`config.mk`:
```
export PLATFORM = asap7
export DESIGN_NAME = writeback_stage
export DESIGN_NICKNAME = d
export VERILOG_FILES = /design/src/rtl/writeback_stage.sv
export SDC_FILE = /design/constraint.sdc
export NUM_CORES = 1
export LEC_CHECK = 0
export ABC_AREA = 1
export ABC_CLOCK_PERIOD_IN_PS = 240
export BUFFER_PORTS_ARGS = -buffer_cell BUFx2_ASAP7_75t_R
export CORE_MARGIN = 2.5
export CORE_UTILIZATION = 41
export CORNER = BC
export CTS_CLUSTER_SIZE = 20
export DETAILED_ROUTE_END_ITERATION = 10
export PLACE_DENSITY_LB_ADDON = 0.08
export SETUP_SLACK_MARGIN = 10.0
export SLEW_MARGIN = 10
export SYNTH_ARGS = -nofsm -noshare
export SYNTH_HDL_FRONTEND = slang
export SYNTH_SLANG_ARGS = --single-unit
```
`constraint.sdc`:
```
# times in ps, capacitances in fF
create_clock -name clk -period 240 [get_ports clk]
set_input_delay 24 -clock clk [delete_from_list [all_inputs] [get_ports clk]]
set_output_delay 24 -clock clk [all_outputs]
set_load 10 [all_outputs]
```
`src/rtl/writeback_stage.sv`:
```
// Writeback stage: pending-write FIFO that merges ALU and load results into one register-file write port.
// Define WRITEBACK_STAGE_BYPASS_EN to build the forwarding compare logic; otherwise fwd_* outputs are tied to 0.
module writeback_stage #(
  parameter int DEPTH = 4
) (
  input  logic                    clk,
  input  logic                    rst_n,
  input  logic                    flush,
  input  logic                    alu_valid,
  output logic                    alu_ready,
  input  logic [4:0]              alu_addr,
  input  logic [63:0]             alu_data,
  input  logic                    alu_imm_sel,
  input  logic [11:0]             alu_imm,
  input  logic                    mem_valid,
  output logic                    mem_ready,
  input  logic [4:0]              mem_addr,
  input  logic [63:0]             mem_data,
  input  logic                    rf_stall,
  output logic                    rf_w_en,
  output logic [4:0]              rf_addr,
  output logic [63:0]             rf_data,
  output logic [$clog2(DEPTH):0]  count,
  input  logic [4:0]              fwd_addr_1,
  input  logic [4:0]              fwd_addr_2,
  output logic                    fwd_hit_1,
  output logic                    fwd_hit_2,
  output logic [63:0]             fwd_data_1,
  output logic [63:0]             fwd_data_2
);

  localparam int AW = $clog2(DEPTH);
  localparam int CW = AW + 1;

  logic [4:0]    r_fifo_addr [DEPTH];
  logic [63:0]   r_fifo_data [DEPTH];
  logic [AW-1:0] r_wptr;
  logic [AW-1:0] r_rptr;
  logic [CW-1:0] r_count;
  logic          r_rf_w_en;
  logic [4:0]    r_rf_addr;
  logic [63:0]   r_rf_data;

  logic          w_space;
  logic          w_mem_push;
  logic          w_alu_push;
  logic          w_push;
  logic          w_out_free;
  logic          w_pop;
  logic [4:0]    w_push_addr;
  logic [63:0]   w_push_data;
  logic [63:0]   w_alu_payload;

  // Readiness depends only on the current occupancy, never on a same-cycle pop.
  assign w_space    = (r_count < CW'(DEPTH));
  assign mem_ready  = rst_n & w_space & ~flush;
  assign alu_ready  = rst_n & w_space & ~flush & ~mem_valid;
  assign w_mem_push = mem_valid & mem_ready;
  assign w_alu_push = alu_valid & alu_ready;
  assign w_push     = w_mem_push | w_alu_push;
  assign w_out_free = ~r_rf_w_en | ~rf_stall;
  assign w_pop      = w_out_free & (r_count != {CW{1'b0}});

  // Select the channel and payload being pushed this cycle
  always_comb begin
    w_alu_payload = alu_data;
    w_push_addr   = alu_addr;
    w_push_data   = alu_data;
    if (alu_imm_sel) begin
      w_alu_payload = {52'd0, alu_imm};
    end else begin
      w_alu_payload = alu_data;
    end
    if (w_mem_push) begin
      w_push_addr = mem_addr;
      w_push_data = mem_data;
    end else begin
      w_push_addr = alu_addr;
      w_push_data = w_alu_payload;
    end
  end

  // FIFO storage; entries are only meaningful inside the rptr..wptr window
  always_ff @(posedge clk) begin
    if (w_push) begin
      r_fifo_addr[r_wptr] <= w_push_addr;
      r_fifo_data[r_wptr] <= w_push_data;
    end
  end

  // Pointer and occupancy bookkeeping
  always_ff @(posedge clk or negedge rst_n) begin
    if (!rst_n) begin
      r_wptr  <= {AW{1'b0}};
      r_rptr  <= {AW{1'b0}};
      r_count <= {CW{1'b0}};
    end else if (flush) begin
      r_wptr  <= {AW{1'b0}};
      r_rptr  <= {AW{1'b0}};
      r_count <= {CW{1'b0}};
    end else begin
      if (w_push) r_wptr <= r_wptr + AW'(1'b1);
      if (w_pop)  r_rptr <= r_rptr + AW'(1'b1);
      case ({w_push, w_pop})
        2'b10:   r_count <= r_count + CW'(1'b1);
        2'b01:   r_count <= r_count - CW'(1'b1);
        default: r_count <= r_count;
      endcase
    end
  end

  // Registered register-file write port; holds while stalled, flush wins over stall
  always_ff @(posedge clk or negedge rst_n) begin
    if (!rst_n) begin
      r_rf_w_en <= 1'b0;
      r_rf_addr <= 5'd0;
      r_rf_data <= 64'd0;
    end else if (flush) begin
      r_rf_w_en <= 1'b0;
    end else if (w_pop) begin
      r_rf_w_en <= 1'b1;
      r_rf_addr <= r_fifo_addr[r_rptr];
      r_rf_data <= r_fifo_data[r_rptr];
    end else if (w_out_free) begin
      r_rf_w_en <= 1'b0;
    end
  end

  assign rf_w_en = r_rf_w_en;
  assign rf_addr = r_rf_addr;
  assign rf_data = r_rf_data;
  assign count   = r_count;

`ifdef WRITEBACK_STAGE_BYPASS_EN
  logic [64:0] w_fwd_1;
  logic [64:0] w_fwd_2;

  // Scan head to tail so the youngest matching entry is the one kept.
  function automatic logic [64:0] fwd_lookup(input logic [4:0] a);
    logic [64:0]   res;
    logic [AW-1:0] idx;
    res = (r_rf_w_en && (r_rf_addr == a)) ? {1'b1, r_rf_data} : 65'd0;
    for (int k = 0; k < DEPTH; k++) begin
      idx = r_rptr + AW'(k);
      res = ((CW'(k) < r_count) && (r_fifo_addr[idx] == a)) ? {1'b1, r_fifo_data[idx]} : res;
    end
    return res;
  endfunction

  // Forwarding compare for both read ports
  always_comb begin
    w_fwd_1 = fwd_lookup(fwd_addr_1);
    w_fwd_2 = fwd_lookup(fwd_addr_2);
  end

  assign {fwd_hit_1, fwd_data_1} = w_fwd_1;
  assign {fwd_hit_2, fwd_data_2} = w_fwd_2;
`else
  logic w_unused_fwd;
  assign w_unused_fwd = ^{fwd_addr_1, fwd_addr_2};
  assign fwd_hit_1    = 1'b0;
  assign fwd_hit_2    = 1'b0;
  assign fwd_data_1   = 64'd0;
  assign fwd_data_2   = 64'd0;
`endif

endmodule

```
==> results of run 1 <==
==> cell families after synthesis <==
group	Yosys count
other	2
flip-flops	353
AND/OR/NAND/NOR	259
AO/OA/AOI/OAI	917
buffers and inverters	419
==> how the worst min path moves through the flow <==
| stage | start | end | slack, ps | cells after the start |
|---|---|---|---|---|
| final | rf_stall | count[1] | 0.6 | 6 |
| after global routing | alu_data[35] | r_fifo_data[1][35] | 0.02 | 6 |
| after CTS | mem_data[18] | r_fifo_data[0][18] | 0.1 | 5 |
| after detailed placement | rf_addr[0] | rf_addr[0] | 38 | 1 |
| after global placement | rf_data[31] | rf_data[31] | 38 | 1 |
| after floorplan | rst_n | count[0] | 7 | 0 |
==> layout make-up <==
| cell class | count | area, sq um |
|---|---|---|
| tap | 182 | 5.307 |
| clock inverter | 1 | 0.1458 |
| multi-input combinational | 1176 | 115.9 |
| tie | 207 | 9.054 |
| inverter | 135 | 6.153 |
| timing repair buffer | 641 | 50.37 |
| clock buffer | 37 | 7.625 |
| fill | 3131 | 306.1 |
| sequential | 353 | 109.7 |
==> sequential cells by signal (all words and copies together), names as in the netlist <==
register / count
count: 3
r_fifo_addr: 20
r_fifo_data: 256
r_rptr: 2
r_wptr: 2
rf_addr: 5
rf_data: 64
rf_w_en: 1
==> what timing repair did <==
item,4_1_cts,5_1_grt
hold buffers,333,2
setup buffers,4,14
resized for setup,3,23
hold endpoints to repair,309,3
setup endpoints to repair,2,234
gates cloned,0,1
pin swaps,1,19
==> worst max-delay path, stage by stage, from the launching register on <==
cell and delay, ps:
DFFASRHQNx1 52, NAND2x2 15, NOR2x2 12, BUFx6f 17, AND3x2 17, BUFx6f 20, AOI21x1 24
==> layer usage <==
metal / vias up / global-route usage
M4: 228 / 0.03611
M2: 10710 / 0.2039
M5: 2 / 0.02011
M1: 7396 / -
M3: 1064 / 0.1828
M7: - / 0
M6: 0 / 0
==> power groups by stage <==
stage | clock network (mW) | logic, mW | registers (mW)
floorplan | 0 | 4.83 | 4.44
finish | 1.64 | 5.75 | 4.43
detailed placement | 0 | 5.51 | 4.52
global route | 1.73 | 6.01 | 4.49
global placement | 0 | 5.48 | 4.50
CTS | 1.67 | 5.75 | 4.44
==> cell usage in the layout, fill, tap and decap left out, types with 2 or more instances in the layout <==
cell type	instances
BUFx4f	3
AO21x1	496
AOI21x1	204
NOR2x2	3
AND3x2	2
BUFx3	53
BUFx16f	18
NAND2x1	16
TIEHIx1	77
INVx2	9
BUFx6f	30
AND2x2	117
BUFx8	3
DFFASRHQNx1	77
NOR2x1	42
DFFHQNx1	276
TIELOx1	130
AND2x4	2
OA21x2	12
BUFx2	567
AND3x1	68
INVx3	4
NAND2x2	5
INVx1	122
OAI21x1	204
==> metrics by stage <==
stage	setup TNS, ps	instance area, sq um	hold slack [ps]	utilization	cells
global placement	0	269.6	37.99	0.4417	2340
detailed placement	0	269.6	38.06	0.4417	2340
global route	-342.1	304.2	0.01610	0.4984	2732
CTS	0	302.0	0.1254	0.4949	2715
floorplan	0	263.0	7.097	-	2155
finish	-276.1	304.2	0.6093	0.4984	2732
==> impl_metrics.ini, run 1 <==
[route]
ant_nets = 0
viasPerCell = 7.099
dr_wl_m4_um = 758
via_count = 19400
first_iter_violations = 250
route.detailed.drc = 0
m2_length_um = 2719
wl_m3_um = 3292
wl_per_cell_um = 2.574
first_pass_iters = 4
wl_um = 7031

[sta]
slew_violations = 0
fmax_mhz = 3929
max-slew-margin-rel = 0.2309
rsz0062_at_grt = yes
timing.final.ws_setup_ps = -14.49
period_needed_ps = 254.5
tightest_slew_ps = 246.1
worst_clock_skew_ps = 8.096
hold_violations = 0
finalSetupViolCount = 27
fin_crit_sh = 1.060

[setup_path]
regToRegEndpoint = r_fifo_data[2][35]
timing.critical_path.from = count[2]
r2r-start = count[2]
arrival_ps = 307
crit_end = r_fifo_data[2][35]
worst-setup-path-type = flop to flop
critPathCaptureType = flop
r2r_cells = 6
cp.required_ps = 292
cp_max_fo = 52
r2r_slack_ps = -14
startpoint_type = flop

[pwr]
internal_power_mw = 7.156
seqPwrFrac = 0.375
pwr-share-comb = 0.486
cellPowerDensity_nw_per_um2 = 38880
power.total_mw = 11.83
max-vdd-ir-drop_uv = 13750
switching_share = 0.3951
p_switching_mw = 4.673
leakage_nw = 173.7
pwr-share-clk = 0.139

[placement]
io_buffers = 231
gp_congestion = 0.5378
place_hpwl_um = 4569
detailedPlace.worstSlack_ps = 19.84

[synthesis]
yosys_warnings = 1
ys_types = 27
yosysMostFrequentCell = AO21x1
yosys.area_share.simple = 0.09137
yosysTopAreaCell = DFFHQNx1
synth_xor_area_frac = 0
ys_ff_latch = 353
async_flop_share = 0.2181
synth-adder-area-share = 0
synth_comb_area_leader = compound AO/OA/AOI/OAI gates
yosys-top-cells-area = DFFHQNx1 (32%), AO21x1 (17%), DFFASRHQNx1 (11%)
yosys.area.top_type_share = 0.3168
syn_area_sq_um = 254.0
ys_seq_area_frac = 0.4317
syn_inst = 1950
synthTopCellsByCount = AO21x1 (496), DFFHQNx1 (276), BUFx2 (234)
syn_avg_cell_area_sq_um = 0.1303
synth_flop_cell = DFFHQNx1
synth_compound_area_frac = 0.3635

[worst_hold_path]
hp-class = primary input to flop

[clock_network]
max-clock-path-buffers = 3
cts-htree-levels = 1
cts-root-buf = BUFx8
cts_sinks = 353
cts_buffers = 21
cts_tree = built
clk_pin_slew_ps = 19
clock_latency_ps = 72

[final_layout]
drive_gt1_frac = 0.3275
num_antenna_cells = 0
area_delta_synth_final_pct = 19.75
nets = 2702

[run]
max-cap-violations = 0

[floorplan]
core_sq_um = 610.3
die_height_um = 29.89
die-area_sq_um = 893.5
num_io_pins = 372
rows = 91
initial_core_util = 0.4162
die_w_um = 29.89

[grt]
grt_pass1_wl_um = 10440
grt_max_degree = 141
grt_pass1_vias = 18130
grt_use_total = 0.09103
grt-ovfl-total = 0

[run_status]
outcome = finished, violations left
violations = setup timing
Power figures use the tool's default switching activity.
==> run 2: changes to the inputs <==
ABC_AREA = default   (was 1)
SLEW_MARGIN = default   (was 10)
TNS_END_PERCENT = 30   (was default)
==> run 2 against run 1 <==
Effect of this change:
- the run now ends clean
- global-route usage decreased by 0.93 points
- register-to-register slack gained 33 ps
- first-iteration DRC count is 44% higher
- setup slack better by 33 ps
- clock-buffer cell count down 2
- critical path depth unchanged
- sequential power down 18%
- die area rose by 2.5%
- critical endpoint is now rf_data[29]
==> impl_metrics.ini, run 2 <==
[route]
viasPerCell = 6.888
first_iter_violations = 359
wl_per_cell_um = 2.432
route.detailed.drc = 0
wl_um = 6526
ant_nets = 0
first_pass_iters = 4
via_count = 18480

[sta]
fmax_mhz = 4525
fin_crit_sh = 0.9209
period_needed_ps = 221.0
rsz0062_at_grt = no
timing.final.ws_setup_ps = 18.99
max-slew-margin-rel = 0.4497
worst_clock_skew_ps = 7.605
finalSetupViolCount = 0
setup_tns_ps = 0
hold_violations = 0
tightest_slew_ps = 176.1
slew_violations = 0
holdWs_ps = 3.957

[run]
max-cap-violations = 0

[run_status]
outcome = completed

[synthesis]
ys_seq_area_frac = 0.4191
yosys_warnings = 1
syn_avg_cell_area_sq_um = 0.1255
ys_types = 34
synth_flop_cell = DFFHQNx1
yosysTopAreaCell = DFFHQNx1
yosysMostFrequentCell = NAND2x1
synthTopCellsByCount = NAND2x1 (417), OA21x2 (345), DFFHQNx1 (276)
syn_area_sq_um = 261.7
ys_ff_latch = 353
syn_inst = 2085
yosys.area.top_type_share = 0.3075
async_flop_share = 0.2181
yosys-top-cells-area = DFFHQNx1 (31%), NAND2x1 (14%), OA21x2 (13%)

[floorplan]
die_height_um = 30.26
die_w_um = 30.26
core_sq_um = 626.4
rows = 92
num_io_pins = 372
die-area_sq_um = 915.9
initial_core_util = 0.4178

[grt]
grt_max_degree = 107
grtUsagem2 = 0.1840
grt_pass1_vias = 16900
grt_util_m3 = 0.1624
top_usage_layer = M2
m4_usage = 0.02969
grt_pass1_wl_um = 9723
grt-ovfl-total = 0
grt_use_total = 0.08172

[clock_network]
cts_buffers = 21
cts_sinks = 353
cts-root-buf = BUFx8
clk_pin_slew_ps = 14
cts-htree-levels = 1
clock_latency_ps = 69
cts_tree = built
max-clock-path-buffers = 3

[setup_path]
cp.required_ps = 294
arrival_ps = 275
cp_max_fo = 35
worst-setup-path-type = flop to flop
startpoint_type = flop
critPathCaptureType = flop

[final_layout]
largest_register = r_fifo_data
largest_reg_flops = 256
fin_cells = 2683
layout_commonest_cell = NAND2x1
utilization = 0.4737
drive_gt1_frac = 0.4233
nets = 2607
area_delta_synth_final_pct = 13.38
final_cell_mix = NAND2x1 (399), BUFx2 (356), OA21x2 (345)
fillers = 3315
num_antenna_cells = 0
final_area_sq_um = 296.7

[placement]
place_inst = 2531
gp_congestion = 0.5259
place_hpwl_um = 4526
dpl_cell_area_sq_um = 278.9
io_buffers = 231
detailedPlace.worstSlack_ps = 13.71

[pwr]
max-vdd-ir-drop_uv = 8296
leakage_nw = 186.2
cellPowerDensity_nw_per_um2 = 31140
power.total_mw = 9.240

[worst_hold_path]
hp-class = primary input to flop
-- run 2: repair_timing --
action                                  CTS  global route
gates resized for setup                   0            18
hold buffers                            111             2
cloned                                    0             2
setup buffers                             1             1
endpoints found under the hold margin   277             3
endpoints found under the setup margin    1            15
pin swaps                                 0            17
-- run 2: cell families after synthesis --
family	share of synthesized area
compound gates	0.2303
buf+inv	0.1288
simple gates	0.2202
other cells	0.0003343
flops	0.4191
xor+xnor	0.001226
-- run 2: worst max-delay path, cell delays in order, from the launching register on --
cell,delay (ps)
DFFASRHQNx1,66
BUFx6f,29
BUFx6f,22
NAND2x1,19
OA211x2,21
OR3x1,12
OA21x2,15
-- run 2: final timing paths --
path	from	endpoint	slack [ps]	cells after the start
max in group asynchronous	rst_n	rf_data[49]	169	4
min	mem_data[26]	r_fifo_data[3][26]	4	4
min in group asynchronous	rst_n	rf_w_en	12	4
max	r_rptr[1]	rf_data[29]	19	6
max reg2reg	r_rptr[1]	rf_data[29]	19	6
min reg2reg	r_fifo_data[2][49]	r_fifo_data[2][49]	45	2
-- run 2: metal layers --
layer / share of wire / routed length (um)
M4: 0.086 / 561
M2: 0.40 / 2631
M5: 0.047 / 307
M3: 0.46 / 3026
M7: 0 / 0
M6: 0 / 0
-- run 2: layout make-up --
cell class	instances	area (sq um)	area share
multi-input cells	1222	119.3	0.4022
flip-flops and latches	353	109.7	0.3696
repair buffers	417	34.61	0.1167
inverters	218	9.564	0.03224
tie cells	207	9.054	0.03052
clock buffers	35	7.727	0.02604
well taps	231	6.736	0.02270
-- run 2: report_power, final --
part / switching [mW] / internal (mW) / total, mW
combinational: 2.19 / 1.79 / 3.98
clock: 0.772 / 0.871 / 1.64
sequential: 0.398 / 3.22 / 3.62
